`config.mk`:
```
export PLATFORM = ihp-sg13g2
export DESIGN_NAME = memory_arbiter
export DESIGN_NICKNAME = d
export VERILOG_FILES = /design/src/rtl/memory_arbiter.sv
export SDC_FILE = /design/constraint.sdc
export NUM_CORES = 1
export LEC_CHECK = 0
export ABC_AREA = 0
export BUFFER_PORTS_ARGS = -buffer_cell sg13g2_buf_2
export CAP_MARGIN = 30
export CORE_MARGIN = 18
export CORE_UTILIZATION = 52
export CTS_CLUSTER_DIAMETER = 100
export CTS_CLUSTER_SIZE = 4
export DETAILED_ROUTE_END_ITERATION = 10
export PLACE_DENSITY = 0.87
export SETUP_SLACK_MARGIN = 0.02
export SLEW_MARGIN = 30
export SYNTH_ARGS = -nofsm -noshare
export SYNTH_HDL_FRONTEND = slang
export SYNTH_SLANG_ARGS = --single-unit
export TNS_END_PERCENT = 1
```
`constraint.sdc`:
```
create_clock -name CLK -period 9.1 [get_ports CLK]
set_input_delay 1.82 -clock CLK [delete_from_list [all_inputs] [get_ports CLK]]
set_output_delay 1.82 -clock CLK [all_outputs]
set_load 0.05 [all_outputs]
```
`src/rtl/memory_arbiter.sv`:
```
// Arbitrates the single RAM port between instruction fetch and data access.
// Data has priority; a starvation counter forces a fetch after STARVE_MAX data grants.
module memory_arbiter #(
    parameter int ADDR_W     = 32,
    parameter int DATA_W     = 32,
    parameter int STARVE_MAX = 4
) (
    input  logic              CLK,
    input  logic              RST,
    input  logic              iREN,
    input  logic [ADDR_W-1:0] iaddr,
    input  logic              dREN,
    input  logic              dWEN,
    input  logic [ADDR_W-1:0] daddr,
    input  logic [DATA_W-1:0] dstore,
    output logic              ihit,
    output logic [DATA_W-1:0] iload,
    output logic              dhit,
    output logic [DATA_W-1:0] dload,
    output logic              ram_req,
    output logic              ram_wen,
    output logic [ADDR_W-1:0] ram_addr,
    output logic [DATA_W-1:0] ram_store,
    input  logic              ram_ack,
    input  logic [DATA_W-1:0] ram_load
);

    localparam int CNT_W = $clog2(STARVE_MAX + 1);
    localparam logic [CNT_W-1:0] STARVE_LIM = CNT_W'(STARVE_MAX);

    typedef enum logic [1:0] {IDLE, GRANT_I, GRANT_D, DONE} state_t;

    state_t            state_q, state_d;
    logic [CNT_W-1:0]  starve_q, starve_d;
    logic              ihit_q, ihit_d, dhit_q, dhit_d;
    logic [DATA_W-1:0] iload_q, iload_d, dload_q, dload_d;
    logic              req_q, req_d, wen_q, wen_d;
    logic [ADDR_W-1:0] addr_q, addr_d;
    logic [DATA_W-1:0] store_q, store_d;

    logic data_pend, force_i;
    assign data_pend = dREN | dWEN;
    assign force_i   = iREN && (starve_q == STARVE_LIM);

    always_comb begin
        state_d  = state_q;
        starve_d = starve_q;
        ihit_d   = ihit_q;
        dhit_d   = dhit_q;
        iload_d  = iload_q;
        dload_d  = dload_q;
        req_d    = req_q;
        wen_d    = wen_q;
        addr_d   = addr_q;
        store_d  = store_q;
        case (state_q)
            IDLE: begin
                if (data_pend && !force_i) begin
                    state_d = GRANT_D;
                    req_d   = 1'b1;
                    wen_d   = dWEN;
                    addr_d  = daddr;
                    store_d = dstore;
                    if (!iREN)
                        starve_d = '0;
                    else if (starve_q != STARVE_LIM)
                        starve_d = starve_q + 1'b1;
                end else if (iREN) begin
                    state_d  = GRANT_I;
                    req_d    = 1'b1;
                    wen_d    = 1'b0;
                    addr_d   = iaddr;
                    starve_d = '0;
                end else begin
                    starve_d = '0;
                end
            end
            GRANT_I: begin
                if (ram_ack) begin
                    state_d = DONE;
                    req_d   = 1'b0;
                    iload_d = ram_load;
                    ihit_d  = 1'b1;
                end
            end
            GRANT_D: begin
                if (ram_ack) begin
                    state_d = DONE;
                    req_d   = 1'b0;
                    dhit_d  = 1'b1;
                    // stores leave the last loaded word visible
                    if (!wen_q)
                        dload_d = ram_load;
                end
            end
            DONE: begin
                state_d = IDLE;
                ihit_d  = 1'b0;
                dhit_d  = 1'b0;
            end
            default: state_d = IDLE;
        endcase
    end

    always_ff @(posedge CLK or posedge RST) begin
        if (RST) begin
            state_q  <= IDLE;
            starve_q <= '0;
            ihit_q   <= 1'b0;
            dhit_q   <= 1'b0;
            iload_q  <= '0;
            dload_q  <= '0;
            req_q    <= 1'b0;
            wen_q    <= 1'b0;
            addr_q   <= '0;
            store_q  <= '0;
        end else begin
            state_q  <= state_d;
            starve_q <= starve_d;
            ihit_q   <= ihit_d;
            dhit_q   <= dhit_d;
            iload_q  <= iload_d;
            dload_q  <= dload_d;
            req_q    <= req_d;
            wen_q    <= wen_d;
            addr_q   <= addr_d;
            store_q  <= store_d;
        end
    end

    assign ihit      = ihit_q;
    assign dhit      = dhit_q;
    assign iload     = iload_q;
    assign dload     = dload_q;
    assign ram_req   = req_q;
    assign ram_wen   = wen_q;
    assign ram_addr  = addr_q;
    assign ram_store = store_q;

endmodule
```
==> flow_summary.json, run 1 <==
{
  "fp-row-count": 37,
  "post_drt_wl_per_cell_um": 31.45,
  "cpMaxStageDelayCell": "a22oi_1",
  "drc": 0,
  "die_h_um": 177.1,
  "synth_comb_area_leader": "multiplexers",
  "worst_slack_ns": 6.021,
  "syn-cell-area_mm2": 0.01036,
  "synth_common_cells": "dfrbpq_1 (137), mux2_1 (97), a21oi_1 (37), inv_1 (37), a22oi_1 (35)",
  "syn-num-nets": 567,
  "setup_viol": 0,
  "root_buffer": "buf_8",
  "grt_max_degree": 17,
  "timing.fmax_mhz": 324.7,
  "dpl_worst_slack_ns": 5.714,
  "cts_tree": "done",
  "clock-sinks": 137,
  "synth-xor-area-share": 0,
  "synthSimpleGateAreaFrac": 0.05115,
  "arrival_ns": 3.31,
  "wl_metal4_um": 390,
  "drtIter0Drc": 210,
  "die_area_mm2": 0.03138,
  "ys_seq_elements": 137,
  "wl_metal3_um": 11890,
  "synth_top_area_frac": 0.6480,
  "worst_pin_slew_ns": 0.4142,
  "p_per_area_mw_per_mm2": 223.5,
  "fin_setup_tns_ns": 0,
  "portBuffers": 265,
  "grt_pass1_wl_um": 36610,
  "r2r-start": "starve_q[2]",
  "htree_levels": 5,
  "startpoint": "iREN",
  "synth.distinct_cells": 23,
  "synth_compound_area_frac": 0.07345,
  "min_from": "ihit",
  "num_antenna_cells": 0,
  "drv_fanout": 1,
  "hpwlAfterDp_um": 19750,
  "hold_viol": 0,
  "synth_top_area_cell": "dfrbpq_1",
  "metal2Wirelength_um": 12340,
  "syn2layout_area_growth_pct": 38.26,
  "vias_per_cell": 5.770,
  "post-cts-setup-buffers": 0,
  "drt_wl_total_um": 24620,
  "irDropWorstVdd_uv": 2178,
  "synth.area.mux_share": 0.1699,
  "hold_path.class": "reg -> reg",
  "hold_depth": 2,
  "max_stage_delay_ns": 0.27,
  "instances_no_fill": 783,
  "avgSynthCellArea_um2": 23.92,
  "postRouteAntennaNets": 0,
  "seq_area_mm2": 0.006711,
  "grt_usage": 0.1040,
  "synth_most_common_cell": "dfrbpq_1",
  "final_util": 0.7281,
  "drv_cap": 0,
  "report.final.slew_viol_count": 0,
  "antenna_found_initial": 0,
  "drive_gt1_frac": 0.4074,
  "worstSetupEndpointType": "register",
  "clock_latency_ns": 0.36,
  "fin_skew_ns": 0.01136,
  "holdBufCountCts": 0,
  "power.leakage_nw": 476.4,
  "fp.coreArea_mm2": 0.01967,
  "multi_input_area_mm2": 0.003052,
  "ios": 266,
  "ys_top_cells_by_area": "dfrbpq_1 (65%), mux2_1 (17%), a22oi_1 (3.7%)",
  "status": "finished, violations left",
  "violations": "fanout limit",
  "fin_crit_ns": 3.079,
  "clockBufferDepth": 3,
  "yosys_warnings": 1,
  "critical_path_class": "in -> reg",
  "final_nets": 910,
  "path_clk_slew_ns": 0.02,
  "yosysSeqAreaShare": 0.6480,
  "cpMostUsedCell": "buf_1",
  "critPathLaunchType": "input pin",
  "required_ns": 9.33,
  "worstRegToRegCells": 7,
  "gp_congestion": 0.6150,
  "rsz0062_at_grt": "false",
  "die_w_um": 177.1,
  "start_util": 0.5266,
  "worstPathMaxFanout": 8,
  "nFillCells": 771,
  "cts_buffers": 49,
  "grt_overflow": 0,
  "grt_pass1_vias": 4968,
  "fin_crit_sh": 0.3384,
  "synth_top_flop_cell": "dfrbpq_1",
  "num_tap_cells": 0,
  "dp_cells": 725,
  "timing.slew.headroom": 0.8348,
  "dr.pass1.iters": 4,
  "dr_total_vias": 4518,
  "netlist_instances": 433,
  "cp_cell_sequence": "buf_2, nor2b_2, a22oi_1, buf_1, buf_1, buf_1, buf_1, buf_1, a21oi_1, a22oi_1",
  "cts_resized": 0
}
-- power breakdown --
group | internal, mW | total (mW) | switching [mW]
Combinational | 0.383 | 1.11 | 0.730
Sequential | 1.23 | 1.35 | 0.118
Clock | 0.523 | 0.738 | 0.215
Total | 2.14 | 3.20 | 1.06
-- logic make-up (layout without fill, tap and decap cells) --
| family | count (synthesis) | in the layout |
|---|---|---|
| flip-flops | 137 | 137 |
| buffers and inverters | 65 | 415 |
| AND/OR/NAND/NOR | 57 | 57 |
| multiplexers | 97 | 97 |
| AO/OA/AOI/OAI | 77 | 77 |
-- worst max-delay path: cells and delay by family --
family / cells / cell delay (ns)
buffers and inverters: 6 / 0.94
AOI/OAI and AO/OA: 3 / 0.45
and+or+nand+nor: 1 / 0.10
-- layer usage --
metal   vias up  part of all wire  track usage
Metal2     2130              0.50       0.2464
Metal4        0             0.016    0.0005795
Metal5        -                 0            0
Metal1     2306                 -            -
Metal3       82              0.48       0.1764
-- placed cells by master, fill, tap and decap left out, types with 3 or more instances in the layout --
master	instances
a21oi_1	37
a22oi_1	35
buf_1	55
buf_16	16
buf_2	265
buf_8	33
dfrbpq_1	137
inv_1	46
mux2_1	97
nand2_1	7
nand2b_1	34
o21ai_1	5
or2_1	3
-- sequential cells by signal, indices dropped and copies added (netlist names) --
signal	flops
ihit	1
dhit	1
state_q	2
ram_addr	32
ram_wen	1
ram_store	32
starve_q	3
dload	32
iload	32
ram_req	1
-- cell type report --
type / count / share of cell area
multi-input combinational: 231 / 0.2131
clock inverter: 9 / 0.003421
sequential: 137 / 0.4686
clock buffer: 49 / 0.1050
inverter: 37 / 0.01406
timing repair buffer: 320 / 0.1957
-- per-stage QoR --
stage | area, um^2 | hold WS, ns | total power [mW]
global placement | 12770 | 0.2677 | 2.433
global route | 14320 | 0.2957 | 3.317
CTS | 14320 | 0.2741 | 3.210
floorplan | 10360 | 0.2811 | 2.140
detailed placement | 12770 | 0.2743 | 2.463
finish | 14320 | 0.2848 | 3.200
-- final timing paths --
check                                      to  slack (ns)
worst max-delay path             ram_addr[12]        6.02
worst min-delay path                     ihit        0.28
worst max register to register  ram_store[17]        7.35
worst min register to register           ihit        0.28
max in group asynchronous            dload[1]        6.36
min in group asynchronous        ram_addr[18]        1.72
Note: power is estimated with default switching activity, not from simulation.
==> inputs of run 2 (changes only) <==
--- a/config.mk
+++ b/config.mk
@@ -5,15 +5,15 @@
 export SDC_FILE = /design/constraint.sdc
 export NUM_CORES = 1
 export LEC_CHECK = 0
-export ABC_AREA = 0
+export ABC_AREA = 1
 export BUFFER_PORTS_ARGS = -buffer_cell sg13g2_buf_2
 export CAP_MARGIN = 30
 export CORE_MARGIN = 18
-export CORE_UTILIZATION = 52
+export CORE_UTILIZATION = 50
 export CTS_CLUSTER_DIAMETER = 100
 export CTS_CLUSTER_SIZE = 4
 export DETAILED_ROUTE_END_ITERATION = 10
-export PLACE_DENSITY = 0.87
+export PLACE_DENSITY = 0.82
 export SETUP_SLACK_MARGIN = 0.02
 export SLEW_MARGIN = 30
 export SYNTH_ARGS = -nofsm -noshare
==> constraint.sdc (replaced) <==
create_clock -name CLK -period 3.06 [get_ports CLK]
set_input_delay 0.612 -clock CLK [delete_from_list [all_inputs] [get_ports CLK]]
set_output_delay 0.612 -clock CLK [all_outputs]
set_load 0.05 [all_outputs]
==> run 2 against run 1 <==
The run still ends with fanout limit unresolved. Global-route usage down 0.21 points. Routed wire length up 10%. Sequential cell count is the same. Power rose to 2.9 times the previous value. Synthesized area rose by 9.4%. Count of clock-buffer cells in the layout unchanged. Sequential power grew to 2.9 times the previous value. Setup slack got worse by 4.6 ns. Clock skew decreased by 0.0011 ns. Largest cell class unchanged.
==> flow_summary.json, run 2 <==
{
  "status": "finished, violations left",
  "violations": "fanout limit",
  "syn2layout_area_growth_pct": 34.78,
  "drv_cap": 0,
  "critPathLaunchType": "input pin",
  "p_per_area_mw_per_mm2": 603.3,
  "fp.coreArea_mm2": 0.02215,
  "report.final.slew_viol_count": 0,
  "timing.fmax_mhz": 618.5,
  "die_area_mm2": 0.03480,
  "required_ns": 3.29,
  "synth_most_common_cell": "nand2_1",
  "cpMostUsedCell": "buf_1",
  "root_buffer": "buf_8",
  "critPathTopFamily": "buffers and inverters",
  "synth.distinct_cells": 19,
  "arrival_ns": 1.85,
  "rsz0062_at_grt": "false",
  "timing.slew.headroom": 0.8830,
  "ys_top_cells_by_area": "dfrbpq_1 (59%), nand2_1 (12%), o21ai_1 (7.8%)",
  "irDropWorstVdd_uv": 6912,
  "synth_common_cells": "nand2_1 (188), dfrbpq_1 (137), inv_1 (136)",
  "grt_usage": 0.1019,
  "clock-sinks": 137,
  "hold_viol": 0,
  "syn-cell-area_mm2": 0.01133,
  "post_drt_wl_per_cell_um": 25.33,
  "power.leakage_nw": 554.4,
  "grt_max_degree": 17,
  "grt_pass1_vias": 5829,
  "holdBufCountCts": 0,
  "hold_path.class": "reg -> reg",
  "vias_per_cell": 5.395,
  "synth_top_area_cell": "dfrbpq_1",
  "cp_cell_sequence": "buf_2, nor2_1, inv_1, nand2_2, nor2_2, buf_1, buf_1, buf_1, nand2_1, o21ai_1",
  "worstSetupEndpointType": "register",
  "max_stage_delay_ns": 0.22,
  "antenna_found_initial": 0,
  "hpwlAfterDp_um": 21210,
  "dr.pass1.iters": 4,
  "synth_top_flop_cell": "dfrbpq_1",
  "clockBufferDepth": 3,
  "cts_buffers": 49,
  "cpMaxStageDelayCell": "buf_1",
  "grt_overflow": 0,
  "critical_path_class": "in -> reg",
  "drv_fanout": 1,
  "worst_slack_ns": 1.443,
  "yosysSeqAreaShare": 0.5921,
  "worstPathMaxFanout": 8,
  "drtIter0Drc": 277,
  "start_util": 0.5118,
  "ios": 266,
  "final_nets": 1196,
  "post-cts-setup-buffers": 0,
  "final_cell_mix": "buf_2 (265), nand2_1 (188), inv_1 (144)",
  "path_clk_slew_ns": 0.03,
  "netlist_instances": 710,
  "postRouteAntennaNets": 0,
  "avgSynthCellArea_um2": 15.96,
  "num_tap_cells": 0,
  "die_h_um": 186.6,
  "drc": 0,
  "fin_setup_tns_ns": 0,
  "clock_latency_ns": 0.36,
  "fp-row-count": 39,
  "drt_wl_total_um": 27080,
  "dpl_worst_slack_ns": 1.083,
  "fin_crit_sh": 0.5284,
  "ys_seq_elements": 137,
  "syn-num-nets": 844,
  "num_antenna_cells": 0,
  "htree_levels": 5,
  "setup_viol": 0,
  "grt_pass1_wl_um": 40460,
  "drive_gt1_frac": 0.3199,
  "portBuffers": 265,
  "worst_pin_slew_ns": 0.2935,
  "cts_resized": 0,
  "crit_buf_inv": 5,
  "fin_skew_ns": 0.01030,
  "dr_total_vias": 5767,
  "yosys_warnings": 1,
  "gp_congestion": 0.5872,
  "die_w_um": 186.6,
  "final_common_cell": "buf_2",
  "cts_tree": "done",
  "synth_top_area_frac": 0.5921,
  "fin_crit_ns": 1.617
}
## run 2: through the flow
stage	instances	hold WS [ns]	area, um^2	total power, mW	util
final	1069	0.2842	15280	9.217	0.6898
after CTS	1069	0.2879	15280	9.255	0.6898
after floorplan	710	0.2981	11340	6.110	-
after detailed placement	1011	0.2799	13720	7.004	0.6196
after global routing	1069	0.3020	15280	9.601	0.6898
after global placement	1011	0.2747	13720	6.938	0.6196
## run 2: area by class of cell
cell class / instances / area (um^2)
fill: 1033 / 6871
sequential: 137 / 6711
multi-input combinational: 395 / 3297
timing repair buffer: 341 / 2956
clock buffer: 49 / 1504
inverter: 138 / 760.2
clock inverter: 9 / 48.99
## run 2: layer usage
metal | vias to the layer above | global-route usage | wire length (um)
Metal1 | 3011 | - | -
Metal2 | 2646 | 0.2665 | 15180
Metal3 | 108 | 0.1527 | 11430
Metal4 | 2 | 0.0009011 | 462
Metal5 | - | 0 | 7
## run 2: worst reg2reg max path, delay by kind of cell, from the launching register on
kind | cells | stage delay [ns]
buffers and inverters | 4 | 0.70
AO/OA/AOI/OAI | 1 | 0.04
flip-flops | 1 | 0.22
AND/OR/NAND/NOR | 3 | 0.44
## run 2: cells by family (layout without fill, tap and decap cells)
| kind of cell | Yosys count | in the layout | synth area share |
|---|---|---|---|
| compound gates | 103 | 103 | 0.08292 |
| buf+inv | 178 | 537 | 0.1170 |
| simple gates | 289 | 289 | 0.2041 |
| flops | 137 | 137 | 0.5921 |
| xor+xnor | 3 | 3 | 0.003842 |
## run 2: worst paths after layout
kind	slack, ns	depth (start not counted)	endpoint	start
worst max-delay path	1.44	10	ram_store[20]	dWEN
worst min-delay path	0.28	2	ram_req	ram_req
worst max register to register	1.54	8	ram_store[20]	state_q[0]
worst min register to register	0.28	2	ram_req	ram_req
max in group asynchronous	1.84	5	ram_addr[30]	RST
min in group asynchronous	0.51	2	dload[0]	RST
## run 2: power breakdown
part	switching [mW]	internal, mW
logic	2.25	0.850
registers	0.298	3.61
clock network	0.655	1.56
total	3.20	6.01
==> inputs of run 3 (changes only) <==
==> constraint.sdc (replaced) <==
create_clock -name CLK -period 1.65 [get_ports CLK]
set_input_delay 0.33 -clock CLK [delete_from_list [all_inputs] [get_ports CLK]]
set_output_delay 0.33 -clock CLK [all_outputs]
set_load 0.05 [all_outputs]
==> run 3 against run 2 <==
The run still ends with fanout limit unresolved. Sequential power rose by 86%. Power grew 86%. Core utilization is 0.41 points higher. Sequential cell count unchanged. Die area stayed put. Cell count up 0.75%. Global-route usage rose by 0.054 points. Non-clock buffer count is 8 higher. Clock skew fell by 0.0018 ns. First-iteration DRC count rose by 24%.
==> flow_summary.json, run 3 (synthesis results as in run 2) <==
{
  "clock-sinks": 137,
  "start_util": 0.5118,
  "holdBufCountCts": 0,
  "cpMostUsedCell": "nor2_2",
  "die_w_um": 186.6,
  "final_common_cell": "buf_2",
  "worst_slack_ns": 0.3717,
  "cts_resized": 0,
  "dr.pass1.iters": 4,
  "hold_path.class": "in -> reg",
  "grt_overflow": 0,
  "cp_cell_sequence": "nor2_2, inv_2, nor2_2, buf_2, buf_1, nand2_2, o21ai_1",
  "drv_fanout": 1,
  "die_h_um": 186.6,
  "critPathLaunchType": "register",
  "required_ns": 1.86,
  "grt_usage": 0.1025,
  "seq_area_mm2": 0.006711,
  "ios": 266,
  "timing.slew.headroom": 0.8766,
  "fin_crit_ns": 1.278,
  "drtIter0Drc": 344,
  "hpwlAfterDp_um": 21220,
  "dpl_worst_slack_ns": 0.1788,
  "portBuffers": 265,
  "crit_buf_inv": 3,
  "power.leakage_nw": 548.0,
  "fin_setup_tns_ns": 0,
  "hold_ws_ns": 0.1321,
  "status": "finished, violations left",
  "timing.fmax_mhz": 782.3,
  "rsz0062_at_grt": "false",
  "irDropWorstVdd_uv": 17820,
  "postRouteAntennaNets": 0,
  "fp.coreArea_mm2": 0.02215,
  "grt_pass1_vias": 5833,
  "p_int_mw": 11.18,
  "root_buffer": "buf_8",
  "worstSetupEndpointType": "register",
  "setup_viol": 0,
  "cts_tree": "done",
  "final_nets": 1204,
  "fin_skew_ns": 0.008529,
  "dp_cells": 1019,
  "hold_viol": 0,
  "die_area_mm2": 0.03480,
  "antenna_found_initial": 0,
  "drt_wl_total_um": 27460,
  "num_antenna_cells": 0,
  "p_sw_frac": 0.3472,
  "post-cts-setup-buffers": 0,
  "worstPathMaxFanout": 8,
  "path_clk_slew_ns": 0.02,
  "clock_latency_ns": 0.36,
  "final_cell_mix": "buf_2 (273), nand2_1 (188), inv_1 (144)",
  "drc": 0,
  "p_per_area_mw_per_mm2": 1115,
  "vias_per_cell": 5.367,
  "cpMaxStageDelayCell": "dfrbpq_1",
  "num_tap_cells": 0,
  "power_frac_comb": 0.338,
  "arrival_ns": 1.49,
  "gp_congestion": 0.5742,
  "fp-row-count": 39,
  "syn2layout_area_growth_pct": 35.59,
  "pwr-share-clk": 0.238,
  "max_stage_delay_ns": 0.23,
  "clockBufferDepth": 3,
  "grt_pass1_wl_um": 40840,
  "fin_crit_sh": 0.7747,
  "drv_cap": 0,
  "critical_path_class": "reg -> reg",
  "violations": "fanout limit",
  "critPathTopFamily": "buffers and inverters",
  "instances_no_fill": 1077,
  "nFillCells": 1026,
  "post_drt_wl_per_cell_um": 25.49,
  "worst_pin_slew_ns": 0.3093,
  "multi_input_area_mm2": 0.003297,
  "htree_levels": 5,
  "cts_buffers": 49,
  "report.final.slew_viol_count": 0,
  "drive_gt1_frac": 0.3268,
  "p_seq_frac": 0.424,
  "p_sw_mw": 5.949,
  "grt_max_degree": 17,
  "dr_total_vias": 5780
}
-- run 3: worst register-to-register path: cells and delay by family, from the launching register on --
| family | cells | stage delay (ns) |
|---|---|---|
| and+or+nand+nor | 3 | 0.41 |
| buffers and inverters | 3 | 0.44 |
| DFF | 1 | 0.23 |
| AOI/OAI and AO/OA | 1 | 0.07 |
-- run 3: metal layers --
metal | routed length (um) | GRT usage | part of all wire
Metal2 | 14860 | 0.2670 | 0.54
Metal4 | 961 | 0.0001287 | 0.035
Metal3 | 11620 | 0.1548 | 0.42
Metal5 | 18 | 0 | 0.00066
-- run 3: path summary, 6_finish.rpt --
kind | startpoint | end | slack, ns | cells past startpoint
max | state_q[0] | ram_store[9] | 0.37 | 7
min | dstore[2] | ram_store[2] | 0.13 | 3
max reg2reg | state_q[0] | ram_store[9] | 0.37 | 7
min reg2reg | dhit | dhit | 0.29 | 2
max in group asynchronous | RST | ram_store[4] | 0.93 | 4
min in group asynchronous | RST | iload[10] | 0.30 | 3
-- run 3: stage by stage --
stage / util / cell area (um^2) / power, mW
CTS: 0.6939 / 15370 / 17.20
detailed placement: 0.6237 / 13810 / 13.02
global route: 0.6939 / 15370 / 17.83
floorplan: - / 11340 / 11.32
global placement: 0.6237 / 13810 / 12.89
finish: 0.6939 / 15370 / 17.13
-- run 3: area by class of cell --
type / instances / area share
clock inverters: 9 / 0.003188
inverters: 138 / 0.04970
clock buffers: 49 / 0.09787
multi-input cells: 395 / 0.2145
repair buffers: 349 / 0.1980
flip-flops and latches: 137 / 0.4367
-- run 3: power by group through the flow --
stage | Clock [mW] | Combinational (mW) | Sequential (mW)
2_1_floorplan | 0 | 1.77 | 9.56
3_3_place_gp | 0 | 5.67 | 7.22
3_5_place_dp | 0 | 5.77 | 7.26
4_1_cts | 4.11 | 5.83 | 7.26
5_1_grt | 4.27 | 6.18 | 7.37
6_report | 4.08 | 5.79 | 7.26
